**config.mk**
```make
export PLATFORM = ihp-sg13g2
export DESIGN_NAME = regfile_wb_arbiter
export DESIGN_NICKNAME = d
export VERILOG_FILES = /design/src/rtl/regfile_wb_arbiter.sv
export SDC_FILE = /design/constraint.sdc
export NUM_CORES = 1
export LEC_CHECK = 0
export ABC_CLOCK_PERIOD_IN_PS = 1210
export BUFFER_PORTS_ARGS = -buffer_cell sg13g2_buf_2
export CORE_AREA = 25 25 119 122
export CTS_BUF_LIST = sg13g2_buf_16
export CTS_CLUSTER_DIAMETER = 120
export DETAILED_ROUTE_END_ITERATION = 6
export DIE_AREA = 0 0 144 147
export PLACE_DENSITY_LB_ADDON = 0.15
export SLEW_MARGIN = 20
export SYNTH_ARGS = -nofsm -noshare
export SYNTH_HDL_FRONTEND = slang
export SYNTH_SLANG_ARGS = --single-unit
```
**constraint.sdc**
```tcl
create_clock -name CLK -period 1.21 [get_ports CLK]
set_input_delay 0.0605 -clock CLK [delete_from_list [all_inputs] [get_ports CLK]]
set_output_delay 0.0605 -clock CLK [all_outputs]
set_load 0.02 [all_outputs]
```
**src/rtl/regfile_wb_arbiter.sv**
```systemverilog
// Write-back arbiter: shares the register bank's single write path between ALU (A) and load (B) results.
// Build option WB_RR_EN: round-robin priority between A and B; when undefined, B always wins a conflict.
module regfile_wb_arbiter #(
    parameter int NREG = 8,
    parameter int DW   = 16
) (
    input  logic            CLK,
    input  logic            RST_N,
    input  logic            A_VALID,
    input  logic [2:0]      A_ADDR,
    input  logic [DW-1:0]   A_DATA,
    output logic            A_READY,
    input  logic            B_VALID,
    input  logic [2:0]      B_ADDR,
    input  logic [DW-1:0]   B_DATA,
    output logic            B_READY,
    output logic [NREG-1:0] WE_OUT,
    output logic [DW-1:0]   D_OUT,
    output logic [NREG-1:0] PEND,
    output logic [15:0]     CONFLICT_CNT
);

    logic            b_wins;
    logic            accept;
    logic [2:0]      sel_addr;
    logic [DW-1:0]   sel_data;
    logic [NREG-1:0] sel_mask;
    logic [NREG-1:0] wr_q;

`ifdef WB_RR_EN
    logic prio;  // 0 favours A, 1 favours B; points away from the last winner

    assign b_wins = prio;

    always_ff @(posedge CLK or negedge RST_N) begin
        if (!RST_N) begin
            prio <= 1'b0;
        end else if (A_READY) begin
            prio <= 1'b1;
        end else if (B_READY) begin
            prio <= 1'b0;
        end
    end
`else
    assign b_wins = 1'b1;
`endif

    // READY looks only at the valids and the priority, never at address or data.
    always_comb begin
        A_READY = A_VALID && !(B_VALID && b_wins);
        B_READY = B_VALID && !(A_VALID && !b_wins);
    end

    always_comb begin
        accept   = A_READY || B_READY;
        sel_addr = B_READY ? B_ADDR : A_ADDR;
        sel_data = B_READY ? B_DATA : A_DATA;
        // Register 0 is hardwired to zero, so its strobe is never raised.
        sel_mask = (NREG'(1) << sel_addr) & ~NREG'(1);
    end

    always_ff @(posedge CLK or negedge RST_N) begin
        if (!RST_N) begin
            wr_q         <= '0;
            D_OUT        <= '0;
            CONFLICT_CNT <= '0;
        end else begin
            // NOTE: non-blocking assignments so every register samples pre-edge values.
            if (accept) begin
                wr_q  <= sel_mask;
                D_OUT <= sel_data;
            end else begin
                wr_q  <= '0;
            end
            if (A_VALID && B_VALID && (CONFLICT_CNT != 16'hFFFF)) begin
                CONFLICT_CNT <= CONFLICT_CNT + 16'd1;
            end
        end
    end

    assign WE_OUT = wr_q;
    assign PEND   = wr_q;

endmodule
```
# Yosys cells after proc, flatten, opt, wreduce, memory -nomap -nowiden

Index checks and enable logic that the tools add are counted.

Shifts and indexed selects: 1
Reductions and logical operators: 5
Eq/ne operators: 1
Muxes and demuxes: 3
Add/sub/neg operators: 1

Operator list:

| cell                                                               | number |
|---|---|
| 16-bit by 1-bit adder with 16-bit output (second input constant)   | 1 |
| 16-bit two-way mux                                                 | 1 |
| 16-bit != test (second input constant)                             | 1 |
| 8-bit two-way mux                                                  | 1 |
| 1-bit by 3-bit left shift with 8-bit output (first input constant) | 1 |
| 1-bit logical AND                                                  | 3 |
| 3-bit two-way mux                                                  | 1 |
| 1-bit zero test                                                    | 1 |
| 1-bit logical OR                                                   | 1 |

Output and inout port bits: 50
Bits in registers: 40
Logic and storage cells: 14
Input bits: 42

# Depth between registers and ports, before layout

Gate-level depths: netlist of run 1.

Depth after elaboration: 4
Mapped depth: 7
Mapped depth without buffers: 4

# Worst setup path before layout of run 1

Ideal clock, no wire load.

Kind: reg-to-reg
Start point: register CONFLICT_CNT[1]
End point: register CONFLICT_CNT[13]
Period minus slack after synthesis: 1.076 ns
Buffers on the path: 1
Required time: 1.085 ns
Stages on the path, launching flop included: 6
Arrival time: 0.951 ns
Path slack: 0.134 ns
Library setup time: 0.125 ns
Cells stage by stage: dfrbpq_1 -> and4_1 -> nand3_1 -> buf_4 -> nor4_1 -> xor2_1

Word-level cells in the longest chain between the ends: 2
Elaborated cells between the ends (all ways): 3
Classes of those cells: add/sub: 1; eq/ne: 1; reduce/logical: 1

Ends and longest elaborated chain:

| item                                                                             | RTL line | RTL |
|---|---|---|
| start: declaration                                                               | 20       | `output logic [15:0] CONFLICT_CNT` |
| start signal: assignment                                                         | 76       | `CONFLICT_CNT <= CONFLICT_CNT + 16'd1;` |
| branches (longest 2 deep; another with 16-bit by 1-bit adder with 16-bit output) | n/a      |  |

Parallel ways; which one is timed is not known.
A chain may end at the register's enable or synchronous reset.

# Worst setup path after layout of run 1

Start point: register CONFLICT_CNT[3]
End point: register CONFLICT_CNT[12]

Same word-level chain as after synthesis.

==> results.yml, run 1 <==
logic_synthesis:
  synth_simple_gate_area_frac: 0.207
  seq_area_frac_synth: 0.563
  avgSynthCellArea_um2: 17.0
  synth_comb_area_leader: "simple AND/OR/NAND/NOR gates"
  ys_seq_elements: 39
  synth_compound_area_frac: 0.131
  muxShareOfSynthArea: 0.00534
  synthesis.area_um2: 3400
  ys_warn_count: 1
  synth.distinct_cells: 25
  synth-xor-area-share: 0.0299
  synthCells: 200
clock_tree:
  htree_num_levels: 3
  clock_path_buffers: 2
  cts.sinks: 39
  worstSkewPairLatency_ns: 0.16
  cts-hold-fix-buffers: 0
  cts_buffers: 9
  cts_root_buf: "buf_16"
  clk_pin_slew_worst_paths_ns: 0.02
  tritoncts: "done"
setup_path:
  cp_slowest_cell: "dfrbpq_1"
  cp_cell_sequence: "and4_1, nand3_1, buf_2, nor4_1, xor2_1"
  cp_num_cells: 5
  path_buf_inv: 1
  worstPathArrival_ns: 1.12
  crit_required_ns: 1.24
  critPathKind: "reg2reg"
  crit_fanout: 8
  r2r_cells: 5
  cp_top_family: "simple AND/OR/NAND/NOR gates"
  worstSetupEndpointType: "flip-flop"
  start_kind: "flip-flop"
  crit_path_max_incr_delay_ns: 0.20
hold_path:
  min_path_cells: 3
  hp-class: "in2reg"
grt:
  grt_max_degree: 9
  antenna_found_initial: 0
  globalRouteTotalUtil: 0.0527
  overflow: 0
  grt_pass1_vias: 1768
  grt_first_pass_wirelength_mm: 12.2
power_and_ir_drop:
  clkPwrFrac: 0.369
  p_comb_frac: 0.128
  p_sw_frac: 0.194
  p_leak_nw: 292
  switchingPower_uw: 778
  design_power_total_mw: 4.02
  pwr-share-seq: 0.503
  power_per_cell_area_nw_per_um2: 872
  vdd_drop_max_mv: 7.95
  p_int_mw: 3.24
sta:
  final-setup-viol-count: 0
  hold_slack_ns: 0.0702
  hold_violations: 0
  slew_violations: 0
  finalClockSkew_ns: 0.00135
  drv_fanout: 0
  post-route-period-util: 0.897
  slew_headroom: 0.913
  setup_ws_ns: 0.124
  fmax_mhz: 921
  worstMarginPinSlew_ns: 0.218
  finalSetupTns_ns: 0
  fin_crit_ns: 1.09
routing:
  drtIter0Drc: 70
  drcViolationCount: 0
  routed_via_density: 5.60
  postRouteAntennaNets: 0
  vias: 1692
  wirelength_mm: 8.15
  wire_per_inst_um: 27.0
  wl_metal4_um: 63
  metal3_length_mm: 3.25
  drtPass1Iterations: 4
  metal2_length_mm: 4.84
cells_and_area:
  area_growth_pct: 35.7
  final_nets: 345
  multi_input_comb_area_um2: 1270
  layout.cells.most_common: "buf_2"
  register_area_um2: 1910
  drive_gt1_frac: 0.334
  antenna_cells: 0
  fillers: 518
  final_cell_mix: "buf_2 (90), dfrbpq_1 (39), a21oi_1 (25), nand2_1 (22)"
floorplanning:
  fp.dieW_um: 144
  dieArea_um2: 21200
  io_pins: 92
  initial_core_util: 0.386
  die_height_um: 147
  std_cell_rows: 25
  num_tap_cells: 0
  coreArea_um2: 8800
job:
  cap_viol_max_count: 0
place:
  globalplace.congestion: 0.524
  pre_cts_slack_ns: 0.0713
  dp_hpwl_mm: 6.74
  portBuffers: 89
run_status:
  status: "finished, final reports clean"
## power by group through the flow
stage | combinational [mW] | sequential (mW) | clock (mW)
6_report | 0.514 | 2.02 | 1.48
5_1_grt | 0.568 | 2.04 | 1.56
4_1_cts | 0.525 | 2.02 | 1.51
3_5_place_dp | 0.519 | 2.03 | 0
3_3_place_gp | 0.520 | 2.03 | 0
2_1_floorplan | 0.180 | 2.11 | 0
## cell families (layout without fill, tap and decap cells)
logic type	after synthesis	after routing
and+or+nand+nor	79	79
AOI/OAI and AO/OA	48	48
DFF	39	39
buffers and inverters	25	126
xor gates and xnor gates	7	7
other	1	2
muxes	1	1
## cells in the mapped netlist
master | number | area share
a21o_1 | 1 | 0.0037
a21oi_1 | 25 | 0.067
a22oi_1 | 3 | 0.0096
and2_1 | 3 | 0.0080
and3_1 | 3 | 0.011
and4_1 | 2 | 0.0085
buf_1 | 17 | 0.036
buf_4 | 1 | 0.0043
buf_8 | 2 | 0.014
dfrbpq_1 | 39 | 0.56
inv_1 | 5 | 0.0080
mux2_1 | 1 | 0.0053
nand2_1 | 22 | 0.047
nand2b_1 | 5 | 0.013
nand3_1 | 6 | 0.016
nand4_1 | 2 | 0.0064
nor2_1 | 7 | 0.015
nor2b_1 | 20 | 0.053
nor3_1 | 5 | 0.013
nor3_2 | 1 | 0.0048
nor4_1 | 3 | 0.0096
o21ai_1 | 19 | 0.051
tielo | 1 | 0.0021
xnor2_1 | 2 | 0.0085
xor2_1 | 5 | 0.021
## per-stage QoR
stage	util	instances	cell area, µm²
2_1_floorplan	-	201	3400
3_3_place_gp	0.475	291	4180
3_5_place_dp	0.475	291	4180
4_1_cts	0.522	301	4590
5_1_grt	0.524	302	4610
6_report	0.524	302	4610
## layer usage
metal	GRT usage	share of wire	vias to the layer above
Metal5	0	0	-
Metal2	0.143	0.59	772
Metal1	-	-	904
Metal4	0	0.0077	0
Metal3	0.0764	0.40	16
## state kept, by name (all words and copies together), names as in the netlist
register      count
D_OUT            16
PEND              7
CONFLICT_CNT     16
## worst reg2reg max path: cells and delay by family, from the launching register on
family	cells	stage delay, ns
simple gates	3	0.48
xor+xnor	1	0.14
buf+inv	1	0.13
flops	1	0.20
## area by class of cell
class	count	area share
clock buffers	9	0.0886
inverters	5	0.00591
multi-input cells	135	0.275
repair buffers	111	0.212
flip-flops and latches	39	0.415
tie cells	2	0.00315
clock inverters	1	0.00118
## repair_timing
item	4_1_cts	5_1_grt
endpoints found under the setup margin	0	7
resized for setup	0	1
setup buffers	0	1
## path summary, 6_finish.rpt
| check | from | end | slack (ns) |
|---|---|---|---|
| setup / recovery | CONFLICT_CNT[3] | CONFLICT_CNT[12] | 0.12 |
| hold / removal | B_DATA[6] | D_OUT[6] | 0.07 |
| setup reg to reg | CONFLICT_CNT[3] | CONFLICT_CNT[12] | 0.12 |
| hold reg to reg | CONFLICT_CNT[13] | CONFLICT_CNT[13] | 0.29 |
| max in group asynchronous | RST_N | PEND[4] | 0.70 |
| min in group asynchronous | RST_N | D_OUT[6] | 0.13 |
(Power assumes the default switching activity.)
==> inputs of run 2 (changes only) <==
--- a/config.mk
+++ b/config.mk
@@ -7,11 +7,13 @@
 export LEC_CHECK = 0
 export ABC_CLOCK_PERIOD_IN_PS = 1210
 export BUFFER_PORTS_ARGS = -buffer_cell sg13g2_buf_2
-export CORE_AREA = 25 25 119 122
+export CELL_PAD_IN_SITES_DETAIL_PLACEMENT = 1
+export CELL_PAD_IN_SITES_GLOBAL_PLACEMENT = 2
+export CORE_AREA = 25 25 133 136
 export CTS_BUF_LIST = sg13g2_buf_16
 export CTS_CLUSTER_DIAMETER = 120
 export DETAILED_ROUTE_END_ITERATION = 6
-export DIE_AREA = 0 0 144 147
+export DIE_AREA = 0 0 158 161
 export PLACE_DENSITY_LB_ADDON = 0.15
 export SLEW_MARGIN = 20
 export SYNTH_ARGS = -nofsm -noshare
==> results.yml, run 2 (synthesized netlist as in run 1, its figures left out) <==
floorplanning:
  num_tap_cells: 0
  coreArea_um2: 11400
  die_height_um: 161
  dieArea_um2: 25400
  initial_core_util: 0.298
  io_pins: 92
  std_cell_rows: 28
  fp.dieW_um: 158
routing:
  wirelength_mm: 8.86
  wire_per_inst_um: 29.2
  drtIter0Drc: 61
  routed_via_density: 5.36
  postRouteAntennaNets: 0
  vias: 1629
  drtPass1Iterations: 3
  drcViolationCount: 0
cells_and_area:
  antenna_cells: 0
  layout.cells.most_common: "buf_2"
  final_nets: 347
  final_cell_mix: "buf_2 (91), dfrbpq_1 (39), a21oi_1 (25), nand2_1 (22), buf_1 (21)"
  area_growth_pct: 36.5
  drive_gt1_frac: 0.339
  fillers: 801
setup_path:
  cp_slowest_cell: "dfrbpq_1"
  worstSetupEndpointType: "flip-flop"
  start_kind: "flip-flop"
  worstPathArrival_ns: 1.16
  crit_path_max_incr_delay_ns: 0.21
  critPathKind: "reg2reg"
  crit_required_ns: 1.24
  r2r_cells: 5
  crit_fanout: 8
  cp_cell_sequence: "and4_1, nand3_1, buf_2, nor4_1, xor2_1"
power_and_ir_drop:
  clkPwrFrac: 0.373
  pwr-share-seq: 0.499
  p_comb_frac: 0.128
  p_int_mw: 3.24
  p_leak_nw: 428
  p_sw_frac: 0.198
  vdd_drop_max_mv: 8.28
  design_power_total_mw: 4.04
  switchingPower_uw: 801
  power_per_cell_area_nw_per_um2: 872
clock_tree:
  worstSkewPairLatency_ns: 0.16
  htree_num_levels: 3
  clock_path_buffers: 2
  cts_root_buf: "buf_16"
  tritoncts: "done"
  cts.sinks: 39
  cts_buffers: 9
  clk_pin_slew_worst_paths_ns: 0.02
hold_path:
  min_path_cells: 3
  hp-class: "in2reg"
sta:
  hold_violations: 0
  worstMarginPinSlew_ns: 0.235
  grt_setup_unrepaired: "false"
  fin_crit_ns: 1.12
  fmax_mhz: 891
  finalClockSkew_ns: 0.00168
  post-route-period-util: 0.928
  final-setup-viol-count: 0
  finalSetupTns_ns: 0
  slew_headroom: 0.906
  drv_fanout: 0
  slew_violations: 0
place:
  dp_hpwl_mm: 7.34
  portBuffers: 89
  globalplace.congestion: 0.547
grt:
  grt_first_pass_wirelength_mm: 13.3
  globalRouteTotalUtil: 0.0484
  overflow: 0
  antenna_found_initial: 0
  grt_max_degree: 9
  grt_pass1_vias: 1874
job:
  cap_viol_max_count: 0
run_status:
  status: "finished, final reports clean"
run 2: cell count changes in the layout (fill, tap and decap cells not counted), sizes merged:
| cell | change |
|---|---|
| buf | +2 |
run 2: through the flow:
step                      setup slack (ns)  utilization  cells  hold WS (ns)  instance area [µm²]
after floorplan                      0.134            -    201         0.158                 3400
final                               0.0873        0.407    304        0.0660                 4640
after CTS                           0.0156        0.405    303        0.0499                 4610
after global routing                0.0208        0.407    304        0.0560                 4640
after global placement              0.0740        0.369    293         0.227                 4190
after detailed placement            0.0370        0.369    293         0.231                 4190
run 2: worst max-delay path: cells and delay by family, from the launching register on:
family                    cells  cell delay [ns]
buffers and inverters         1             0.14
xor gates and xnor gates      1             0.14
and+or+nand+nor               3             0.51
DFF                           1             0.21
run 2: worst paths after layout:
path	from	to	slack, ns
setup / recovery	CONFLICT_CNT[3]	CONFLICT_CNT[12]	0.09
hold / removal	B_DATA[7]	D_OUT[7]	0.07
setup reg to reg	CONFLICT_CNT[3]	CONFLICT_CNT[12]	0.09
hold reg to reg	CONFLICT_CNT[9]	CONFLICT_CNT[9]	0.30
max in group asynchronous	RST_N	PEND[3]	0.72
min in group asynchronous	RST_N	CONFLICT_CNT[7]	0.13
run 2: area by class of cell:
class / instances / area, µm² / area share
tie: 2 / 14.5 / 0.00313
timing repair buffer: 113 / 992 / 0.214
multi-input combinational: 135 / 1280 / 0.276
clock inverter: 1 / 5.44 / 0.00117
inverter: 5 / 27.2 / 0.00587
sequential: 39 / 1910 / 0.412
clock buffer: 9 / 408 / 0.0881
run 2: routing by layer:
metal | vias to the layer above | track usage | wire length [µm]
Metal1 | 906 | - | -
Metal2 | 723 | 0.115 | 4720
Metal3 | 0 | 0.0816 | 4140
Metal4 | 0 | 0 | 0
Metal5 | - | 0 | 0
run 2: power by group through the flow:
| stage | logic (mW) | registers [mW] | clock network, mW |
|---|---|---|---|
| 6_report | 0.518 | 2.02 | 1.51 |
| 5_1_grt | 0.575 | 2.04 | 1.58 |
| 4_1_cts | 0.531 | 2.02 | 1.54 |
| 3_5_place_dp | 0.528 | 2.03 | 0 |
| 3_3_place_gp | 0.531 | 2.02 | 0 |
| 2_1_floorplan | 0.180 | 2.11 | 0 |
run 2: what timing repair did:
item,4_1_cts,5_1_grt
hold buffers,0,0
gates resized for setup,0,2
setup buffers,0,1
endpoints found under the setup margin,0,10
